===== src/rtl/lsu_mem_port_pkg.sv =====
// Shared definitions for the MEM-stage load/store port: access sizes, FSM states,
// the latched request record and the alignment rule.
package lsu_mem_port_pkg;

    localparam logic [1:0] SZ_BYTE = 2'd0;
    localparam logic [1:0] SZ_HALF = 2'd1;
    localparam logic [1:0] SZ_WORD = 2'd2;

    typedef enum logic [1:0] {
        ST_IDLE  = 2'd0,
        ST_LOAD  = 2'd1,
        ST_MERGE = 2'd2
    } state_t;

    typedef struct packed {
        logic        we;
        logic [1:0]  size;
        logic        sgn;
        logic [31:0] addr;
        logic [31:0] wdata;
    } req_t;

    // Size 3 is never legal; half needs addr[0]=0, word needs addr[1:0]=0.
    function automatic logic misaligned(input logic [1:0] size, input logic [1:0] lane);
        return (size == 2'd3) || (size == SZ_HALF && lane[0]) || (size == SZ_WORD && lane != 2'd0);
    endfunction

endpackage


===== src/rtl/lsu_mem_port_if.sv =====
// Pipeline-side request/response bundle of the load/store port.
interface lsu_mem_port_if;
    logic        req_valid;
    logic        req_ready;
    logic        req_we;
    logic [1:0]  req_size;
    logic        req_signed;
    logic [31:0] req_addr;
    logic [31:0] req_wdata;
    logic        resp_valid;
    logic [31:0] resp_rdata;
    logic        resp_err;

    modport master (
        output req_valid, req_we, req_size, req_signed, req_addr, req_wdata,
        input  req_ready, resp_valid, resp_rdata, resp_err
    );

    modport slave (
        input  req_valid, req_we, req_size, req_signed, req_addr, req_wdata,
        output req_ready, resp_valid, resp_rdata, resp_err
    );
endinterface


===== src/rtl/lsu_lane_align.sv =====
// Combinational lane handling: extract+extend of a RAM word for loads, and
// lane replacement of a RAM word for sub-word stores.
module lsu_lane_align
    import lsu_mem_port_pkg::*;
#(
    parameter bit BIG_ENDIAN = 1'b1
) (
    input  logic [1:0]  size,
    input  logic [1:0]  lane,
    input  logic        sgn,
    input  logic [31:0] word,
    input  logic [31:0] wdata,
    output logic [31:0] load_data,
    output logic [31:0] merge_data
);

    logic [4:0]  sh;
    logic [31:0] mask;
    logic [31:0] shifted;

    always_comb begin
        sh   = 5'd0;
        mask = 32'hFFFF_FFFF;
        case (size)
            SZ_BYTE: begin
                // Big-endian puts lane 0 in the top byte, so the shift runs from 3-lane.
                sh   = BIG_ENDIAN ? {~lane, 3'b000} : {lane, 3'b000};
                mask = 32'h0000_00FF;
            end
            SZ_HALF: begin
                sh   = BIG_ENDIAN ? {~lane[1], 4'b0000} : {lane[1], 4'b0000};
                mask = 32'h0000_FFFF;
            end
            default: ;
        endcase

        shifted = word >> sh;
        case (size)
            SZ_BYTE: load_data = {{24{sgn & shifted[7]}}, shifted[7:0]};
            SZ_HALF: load_data = {{16{sgn & shifted[15]}}, shifted[15:0]};
            default: load_data = word;
        endcase

        merge_data = (word & ~(mask << sh)) | ((wdata & mask) << sh);
    end

endmodule


===== src/rtl/lsu_mem_port.sv =====
// MEM-stage load/store adapter onto a word-wide, 1-cycle-latency synchronous RAM:
// FSM, latched request and registered response.
module lsu_mem_port
    import lsu_mem_port_pkg::*;
#(
    parameter bit BIG_ENDIAN = 1'b1
) (
    input  logic          clk,
    input  logic          rst,
    lsu_mem_port_if.slave bus,
    output logic [31:0]   mem_addr,
    output logic [31:0]   mem_in,
    output logic          mem_we,
    input  logic [31:0]   mem_out
);

    state_t      state, state_nx;
    req_t        cur, r;
    logic        accept, err;
    logic        resp_v_nx, resp_err_nx;
    logic [31:0] resp_rdata_nx;
    logic [31:0] load_data, merge_data;

    assign cur = '{we: bus.req_we, size: bus.req_size, sgn: bus.req_signed,
                   addr: bus.req_addr, wdata: bus.req_wdata};

    assign bus.req_ready = (state == ST_IDLE);
    assign accept        = bus.req_valid & bus.req_ready & ~rst;
    assign err           = misaligned(cur.size, cur.addr[1:0]);

    lsu_lane_align #(.BIG_ENDIAN(BIG_ENDIAN)) u_align (
        .size       (r.size),
        .lane       (r.addr[1:0]),
        .sgn        (r.sgn),
        .word       (mem_out),
        .wdata      (r.wdata),
        .load_data  (load_data),
        .merge_data (merge_data)
    );

    always_comb begin
        state_nx      = state;
        mem_addr      = {2'b00, r.addr[31:2]};
        mem_we        = 1'b0;
        mem_in        = 32'd0;
        resp_v_nx     = 1'b0;
        resp_err_nx   = 1'b0;
        resp_rdata_nx = 32'd0;
        case (state)
            ST_IDLE: begin
                mem_addr = {2'b00, bus.req_addr[31:2]};
                if (accept) begin
                    if (err) begin
                        resp_v_nx   = 1'b1;
                        resp_err_nx = 1'b1;
                    end else if (cur.we && cur.size == SZ_WORD) begin
                        mem_we    = 1'b1;
                        mem_in    = cur.wdata;
                        resp_v_nx = 1'b1;
                    end else begin
                        state_nx = cur.we ? ST_MERGE : ST_LOAD;
                    end
                end
            end
            ST_LOAD: begin
                resp_v_nx     = 1'b1;
                resp_rdata_nx = load_data;
                state_nx      = ST_IDLE;
            end
            ST_MERGE: begin
                // A reset landing here drops the write; the RAM keeps the old word.
                mem_we    = r.we & ~rst;
                mem_in    = rst ? 32'd0 : merge_data;
                resp_v_nx = 1'b1;
                state_nx  = ST_IDLE;
            end
            default: state_nx = ST_IDLE;
        endcase
    end

    always_ff @(posedge clk) begin
        if (rst) begin
            state          <= ST_IDLE;
            r              <= '0;
            bus.resp_valid <= 1'b0;
            bus.resp_rdata <= 32'd0;
            bus.resp_err   <= 1'b0;
        end else begin
            state          <= state_nx;
            bus.resp_valid <= resp_v_nx;
            bus.resp_rdata <= resp_rdata_nx;
            bus.resp_err   <= resp_err_nx;
            if (accept) r <= cur;
        end
    end

endmodule


===== src/flat_wrapper.sv =====
// flat-port wrapper written by rule: the top's interface ports become plain ports
module lsu_mem_port_flat import lsu_mem_port_pkg::*;
#(
    parameter bit BIG_ENDIAN = 1'b1
)
  (clk, rst, mem_addr, mem_in, mem_we, mem_out, bus_req_valid, bus_req_we, bus_req_size, bus_req_signed, bus_req_addr, bus_req_wdata, bus_req_ready, bus_resp_valid, bus_resp_rdata, bus_resp_err);
  lsu_mem_port_if bus_i ();
  input  logic clk;
  input  logic rst;
  output logic [31:0] mem_addr;
  output logic [31:0] mem_in;
  output logic mem_we;
  input  logic [31:0] mem_out;
  input wire logic [$bits(bus_i.req_valid)-1:0] bus_req_valid;
  input wire logic [$bits(bus_i.req_we)-1:0] bus_req_we;
  input wire logic [$bits(bus_i.req_size)-1:0] bus_req_size;
  input wire logic [$bits(bus_i.req_signed)-1:0] bus_req_signed;
  input wire logic [$bits(bus_i.req_addr)-1:0] bus_req_addr;
  input wire logic [$bits(bus_i.req_wdata)-1:0] bus_req_wdata;
  output wire logic [$bits(bus_i.req_ready)-1:0] bus_req_ready;
  output wire logic [$bits(bus_i.resp_valid)-1:0] bus_resp_valid;
  output wire logic [$bits(bus_i.resp_rdata)-1:0] bus_resp_rdata;
  output wire logic [$bits(bus_i.resp_err)-1:0] bus_resp_err;
  assign bus_i.req_valid = bus_req_valid;
  assign bus_i.req_we = bus_req_we;
  assign bus_i.req_size = bus_req_size;
  assign bus_i.req_signed = bus_req_signed;
  assign bus_i.req_addr = bus_req_addr;
  assign bus_i.req_wdata = bus_req_wdata;
  assign bus_req_ready = bus_i.req_ready;
  assign bus_resp_valid = bus_i.resp_valid;
  assign bus_resp_rdata = bus_i.resp_rdata;
  assign bus_resp_err = bus_i.resp_err;
  lsu_mem_port #(.BIG_ENDIAN(BIG_ENDIAN)) u_core (.clk(clk), .rst(rst), .bus(bus_i), .mem_addr(mem_addr), .mem_in(mem_in), .mem_we(mem_we), .mem_out(mem_out));
endmodule

===== config.mk =====
export PLATFORM = ihp-sg13g2
export DESIGN_NAME = lsu_mem_port_flat
export DESIGN_NICKNAME = d
export VERILOG_FILES = /design/src/rtl/lsu_mem_port_pkg.sv /design/src/rtl/lsu_mem_port_if.sv /design/src/rtl/lsu_lane_align.sv /design/src/rtl/lsu_mem_port.sv /design/src/flat_wrapper.sv
export SDC_FILE = /design/constraint.sdc
export NUM_CORES = 1
export LEC_CHECK = 0
export BUFFER_PORTS_ARGS = -buffer_cell sg13g2_buf_4
export CORE_ASPECT_RATIO = 0.9
export CORE_MARGIN = 24
export CORE_UTILIZATION = 53
export DETAILED_ROUTE_END_ITERATION = 8
export GPL_TIMING_DRIVEN = 1
export MAX_ROUTING_LAYER = Metal4
export PLACE_DENSITY = 0.82
export SKIP_CTS_REPAIR_TIMING = 1
export SYNTH_ARGS = -nofsm -noshare
export SYNTH_HDL_FRONTEND = slang
export SYNTH_HIERARCHICAL = 1
export SYNTH_SLANG_ARGS = --single-unit

===== constraint.sdc =====
create_clock -name clk -period 1.6 [get_ports clk]
set_clock_uncertainty 0.15 [all_clocks]
set_input_delay 0.24 -clock clk [delete_from_list [all_inputs] [get_ports clk]]
set_output_delay 0.24 -clock clk [all_outputs]
set_load 0.1 [all_outputs]

==> results of run 1 <==
[layout make-up]
| class | count | share of cell area |
|---|---|---|
| tie cells | 106 | 0.0442 |
| clock buffers | 17 | 0.0431 |
| repair buffers | 374 | 0.315 |
| multi-input cells | 448 | 0.290 |
| flip-flops and latches | 104 | 0.293 |
| inverters | 39 | 0.0123 |
| clock inverters | 8 | 0.00250 |
[routing by layer]
| layer | wire length, microns | global-route usage | part of all wire | up-vias |
|---|---|---|---|---|
| Metal4 | 4140 | 0.00985 | 0.11 | 0 |
| Metal2 | 17600 | 0.267 | 0.48 | 3291 |
| Metal5 | 0 | - | 0 | - |
| Metal3 | 15200 | 0.167 | 0.41 | 620 |
| Metal1 | - | - | - | 3149 |
[power by group]
part	internal (uW)	total (uW)	switching, uW
Sequential	3680	3740	64.5
Combinational	678	1510	827
Clock	1510	2330	816
Total	5870	7580	1710
[cell usage after synthesis, types with 2 or more instances]
library cell,instances
nand2b_1,3
nor2_1,7
o21ai_1,93
or2_1,2
nor2b_1,47
nand2_1,51
a21o_1,4
buf_4,15
nand3_1,35
mux2_1,74
a21oi_1,5
inv_1,38
buf_2,11
nor2_2,5
buf_1,23
or4_1,2
a22oi_1,39
and2_1,33
mux4_1,7
dfrbpq_1,104
buf_8,12
nand4_1,34
[per-stage QoR]
stage	hold WS [ps]	power, uW	setup TNS, ps	setup slack (ps)	area, sq um
after floorplan	128	4620	-6260	-232	12000
after global placement	141	4970	-8.29	-6.13	15000
after global routing	-9.04	7750	-15660	-539	17400
after detailed placement	144	5010	-454	-96.5	15000
after CTS	-62.2	7310	-13340	-375	15700
final	1.08	7580	-11200	-447	17400
[flip-flops by register name (all words and copies together) (netlist names)]
signal,flops
u_core/bus.resp_valid,1
u_core/state,2
u_core/bus.resp_err,1
u_core/r,68
u_core/bus.resp_rdata,32
[path summary, 6_finish.rpt]
check             cells past startpoint                  endpoint  slack [ps]               from
setup / recovery                      8                mem_in[12]        -450       u_core/r[66]
hold / removal                        3              u_core/r[31]           1  bus_req_wdata[31]
setup reg to reg                      7  u_core/bus.resp_rdata[4]          70       u_core/r[66]
hold reg to reg                       2              u_core/r[16]         160       u_core/r[16]
[kinds of logic (layout without fill, tap and decap cells)]
logic type,Yosys count,count (layout),synth area share
AO/OA/AOI/OAI,142,142,0.124
AND/OR/NAND/NOR,225,225,0.184
buffers and inverters,100,438,0.0882
flip-flops,104,104,0.458
other,2,106,0.00130
multiplexers,81,81,0.145
[worst min-delay path: stages]
cell and delay (ps):
buf_4 60, nand3_1 60, o21ai_1 50
==> results.md, run 1 <==
- Final WL: 36,900 microns
- Max-cap violations: 0
- Worst vdd ir: 18.4 mV
- Crit-path max FO: 6
- CP endpoint kind: primary output
- Gr ovfl total: 0
- Pwr Density: 436 mW/mm^2
- Dpl cells: 1,012
- Routed Antenna Nets: 0
- Hpwl dp: 25,400 microns
- Clock slew at reported path FFs: 30 ps
- Final cell count without fillers: 1,096
- Critical path's largest stage delay: 200 ps
- Mapped Cells: 654
- Max Buffers Root-to-Sink: 2
- Final net count: 1,193
- Leading area contributor after synthesis: dfrbpq_1
- Worst-Margin Slew: 283 ps
- Vias: 7,060
- Synthesized flop and latch total: 104
- Slowest cell on crit path: nand4_1
- Fin crit period: 2050 ps
- Setup violators final: 55
- Period utilisation layout: 1.28
- FF+latch area: 0.00510 sq mm
- Buffers & Inverters on Critical Path: 2
- Share of cells above drive strength 1: 0.247
- Vias in the first global route: 6,166
- Setup Crit Path Kind: register to primary output
- Main flop type after synthesis: dfrbpq_1
- Die Area: 0.0372 sq mm
- Most frequent cells in the layout: buf_4 (151), tiehi (104), dfrbpq_1 (101), o21ai_1 (93), buf_1 (89)
- Slew margin rel.: 0.887
- Unrepaired setup endpoints after global routing: yes
- Setup WS post-layout: -447 ps
- F_max: 488 MHz
- Vias per cell: 6.44
- Syn_area_per_cell: 17.0 sq um
- Post-route DRC: 0
- Cell Area, Synth: 0.0111 sq mm
- H-Tree Depth: 4
- Tightest Hold Check Type: input pin to register
- Pin count of the biggest net entering global routing: 17
- Num ports: 203
- First-pass GRT wire length: 45,400 microns
- Area occupied by multi-input gates: 0.00505 sq mm
- Critical Path RT: 1210 ps
- Leakage: 0.378 uW
- CTS Buf Count: 17
- # port buffers: 200
- Worst-Skew Late Latency: 290 ps
- Die Y: 185 microns
- Synth top area cells: dfrbpq_1 (46%), mux2_1 (12%), o21ai_1 (7.6%)
- Fillers: 624
- Num tapcells: 0
- Synth unique cells: 32
- Root Driver: buf_8
- Avg WL per Cell: 33.6 microns
- Antenna violations before repair: 0
- Area growth syn-to-layout: 56.4%
- # clock sinks: 104
- Core area: 0.0202 sq mm
- Failing checks: fanout limit, setup timing
- Die width: 201 microns
- CTS tree: built
- RD Place Congestion: 0.737
- Final hold vios: 0
- Synth top area share: 0.458
- Initial Util: 0.551
- Final Max Slew Viols: 0
- Outcome: finished, violations left
- Ys Warns: 5
- Critical path's top delay family: simple AND/OR/NAND/NOR gates
- Seq/Total Area, Yosys: 0.458
- GRT Resource Usage Total: 0.149
- Max-fanout violation count: 1
- First-pass iteration count of the detailed router: 7
- Core Util, Final: 0.862
- Worst path most repeated cell: o21ai_1
- Initial drt markers: 735
- CP arrival: 1660 ps
- # diodes: 0
- Crit start category: register
- Commonest non-fill, non-tap cell in the layout: buf_4
- Core Rows: 35
- Crit-path cells: or2_1 -> nor2_2 -> buf_2 -> a22oi_1 -> o21ai_1 -> nand4_1 -> o21ai_1 -> buf_8
(Power assumes the default switching activity.)
==> inputs of run 2 (changes only) <==
PLACE_DENSITY = 0.83   (was 0.82)
SYNTH_HIERARCHICAL = unset   (was 1)
==> run 2 against run 1 <==
The flow still finishes with violations (fanout limit, setup timing). Sequential power about the same. Combinational power decreased by 9%. Via count up 3.8%. Die area shrank 4.0%. Critical path depth stayed put. Register-to-register slack worse by 110 ps. Non-clock buffer count up 16.
==> results.md, run 2 <==
- Vias per cell: 6.53 (+1.4%)
- Metal3 wire len: 14,800 microns (-2.1%)
- Post-DP Area: 0.0144 sq mm (-3.4%)
- Avg WL per Cell: 34.8 microns (+3.3%)
- Pin count of the biggest net entering global routing: 17 (unchanged)
- Unrepaired setup endpoints after global routing: yes
- Max-cap violations: 0 (unchanged)
- Setup Crit Path Kind: register to primary output
- Most common cell in the synthesized netlist: nand2_1
- Core Util, Final: 0.914 (+0.0525)
- CTS tree: built
- Slowest cell on crit path: dfrbpq_2
- Wl on Metal2: 19,100 microns (+8.6%)
- Hold_ws: 15.1 ps (+14.0 ps)
- Final WL: 39,000 microns (+5.8%)
- Worst vdd ir: 21.2 mV (+15%)
- Mapped Cells: 655 (+0.15%)
- H-Tree Depth: 4 (unchanged)
- Die Area: 0.0357 sq mm (-4.0%)
- Final hold vios: 0 (unchanged)
- Clock slew at reported path FFs: 30 ps (about the same)
- Syn_area_per_cell: 16.1 sq um (-5.5%)
- Main flop type after synthesis: dfrbpq_1
- Total power draw: 7540 uW (-0.54%)
- F_max: 532 MHz (+8.9%)
- GRT Resource Usage Total: 0.151 (+0.00178)
- Slew margin rel.: 0.856 (-0.0311)
- Vias: 7,331 (+3.8%)
- Period utilisation layout: 1.17 (-0.105)
- Setup WS post-layout: -279 ps (+168 ps)
- Final Max Slew Viols: 0 (unchanged)
- Critical Path RT: 1210 ps (about the same)
- Metal4 wire length: 5080 microns (+23%)
- # port buffers: 200 (unchanged)
- # diodes: 0 (unchanged)
- Leading area contributor after synthesis: dfrbpq_1
- Commonest non-fill, non-tap cell in the layout: buf_4
- Commonest cells post-synth: nand2_1 (157), o21ai_1 (115), dfrbpq_1 (104), mux2_1 (47), a22oi_1 (40)
- Outcome: finished, violations left
- Die Y: 182 microns (-2.0%)
- Initial drt markers: 882 (+20%)
- Worst path most repeated cell: buf_4
- Num tapcells: 0 (unchanged)
- Largest register FFs: 68 (unchanged)
- Leakage: 0.321 uW (-15%)
- Fin area: 0.0174 sq mm (+0.15%)
- Antenna violations before repair: 0 (unchanged)
- CP endpoint kind: primary output
- Failing checks: fanout limit, setup timing
- Final net count: 1,212 (+1.6%)
- CTS Buf Count: 17 (unchanged)
- Num ports: 203 (unchanged)
- Synth top area cells: dfrbpq_1 (48%), nand2_1 (11%), o21ai_1 (9.9%)
- Crit-path cells: buf_8 -> buf_4 -> a21oi_1 -> buf_4 -> o21ai_1 -> nor3_2 -> a21o_2 -> buf_16
- Setup violators final: 66 (+20%)
- Most frequent cells in the layout: buf_4 (174), nand2_1 (156), o21ai_1 (115), tiehi (104), dfrbpq_1 (98)
- Routed Antenna Nets: 0 (unchanged)
- Reg with most FFs: u_core.r
- # clock sinks: 104 (unchanged)
- Initial Util: 0.552 (+0.00150)
- Crit start category: register
- Core Rows: 34 (-2.9%)
- RD Place Congestion: 0.739 (+0.22%)
- Post-route DRC: 0 (unchanged)
- CP arrival: 1490 ps (-170 ps)
- Leading registers by flop count: u_core.r: 68 flops, u_core.bus.resp_rdata: 32 flops, u_core.state: 2 flops
- Critical path's largest stage delay: 240 ps (+40 ps)
- Root Driver: buf_8
- Ys Warns: 1 (-4)
- Die width: 197 microns (-2.1%)
- Fin crit period: 1880 ps (-168 ps)
- Core area: 0.0191 sq mm (-5.6%)
- Share of cells above drive strength 1: 0.266 (+0.0183)
- Synth unique cells: 32 (unchanged)
- Max Buffers Root-to-Sink: 2 (unchanged)
- Worst-Margin Slew: 361 ps (+78.0 ps)
- Tightest Hold Check Type: input pin to register
- Max-fanout violation count: 1 (unchanged)
- Worst-Skew Late Latency: 300 ps (about the same)
- Crit-path max FO: 8 (+2)
- First-pass GRT wire length: 44,300 microns (-2.5%)
- Cell Area, Synth: 0.0105 sq mm (-5.3%)
- Area growth syn-to-layout: 65.5%
- Vias in the first global route: 6,035 (-2.1%)
- Gr ovfl total: 0 (unchanged)
- Synthesized flop and latch total: 104 (unchanged)
- Synth top area share: 0.484 (+0.0259)
- First-pass iteration count of the detailed router: 5 (-2)
- Pwr Density: 433 mW/mm^2 (-0.69%)
- Seq/Total Area, Yosys: 0.484 (+0.0259)
- Hpwl dp: 24,600 microns (-3.1%)
==> run 2: power by group <==
| part | switching, uW | total (uW) | internal, uW |
|---|---|---|---|
| Sequential | 71.7 | 3750 | 3680 |
| Combinational | 785 | 1370 | 589 |
| Clock | 848 | 2410 | 1560 |
| Total | 1700 | 7540 | 5830 |
==> run 2: metal layers <==
| metal | track usage | vias up | part of all wire |
|---|---|---|---|
| Metal1 | - | 3161 | - |
| Metal2 | 0.281 | 3432 | 0.49 |
| Metal3 | 0.163 | 738 | 0.38 |
| Metal4 | 0.00590 | 0 | 0.13 |
| Metal5 | - | - | 0 |
==> run 2: cells by family (layout without fill, tap and decap cells) <==
family / after synthesis / in the layout / synth area share
mux: 54 / 54 / 0.106
compound gates: 191 / 191 / 0.182
other cells: 2 / 106 / 0.00138
flops: 104 / 104 / 0.484
buf+inv: 80 / 443 / 0.0620
simple gates: 224 / 224 / 0.164
==> run 2: worst paths after layout <==
kind / slack [ps] / start / depth (start not counted) / to
hold / removal: 20 / mem_out[25] / 2 / u_core.bus.resp_rdata[25]
setup reg to reg: -40 / u_core.r[65] / 7 / u_core.bus.resp_rdata[30]
hold reg to reg: 150 / u_core.r[36] / 2 / u_core.r[36]
setup / recovery: -280 / u_core.r[65] / 8 / mem_in[12]
==> run 2: worst max-delay path, delay by kind of cell (launching register included) <==
family | cells | cell delay (ps)
AOI/OAI and AO/OA | 3 | 420
buffers and inverters | 4 | 440
DFF | 1 | 240
and+or+nand+nor | 1 | 90
==> run 2: final cells by class <==
class | instances | area (sq um)
clock buffers | 24 | 800
clock inverters | 8 | 43.5
fillers | 467 | 1640
inverters | 21 | 140
multi-input cells | 469 | 4880
flip-flops and latches | 104 | 5110
tie cells | 106 | 769
repair buffers | 390 | 5680
==> run 2: per-stage QoR <==
stage | instances | worst slack, ps | setup TNS [ps]
6_report | 1122 | -279 | -9520
5_1_grt | 1122 | -345 | -13140
4_1_cts | 1023 | -323 | -11610
3_5_place_dp | 991 | -94.8 | -1210
3_3_place_gp | 991 | -82.4 | -844
2_1_floorplan | 759 | -240 | -2470
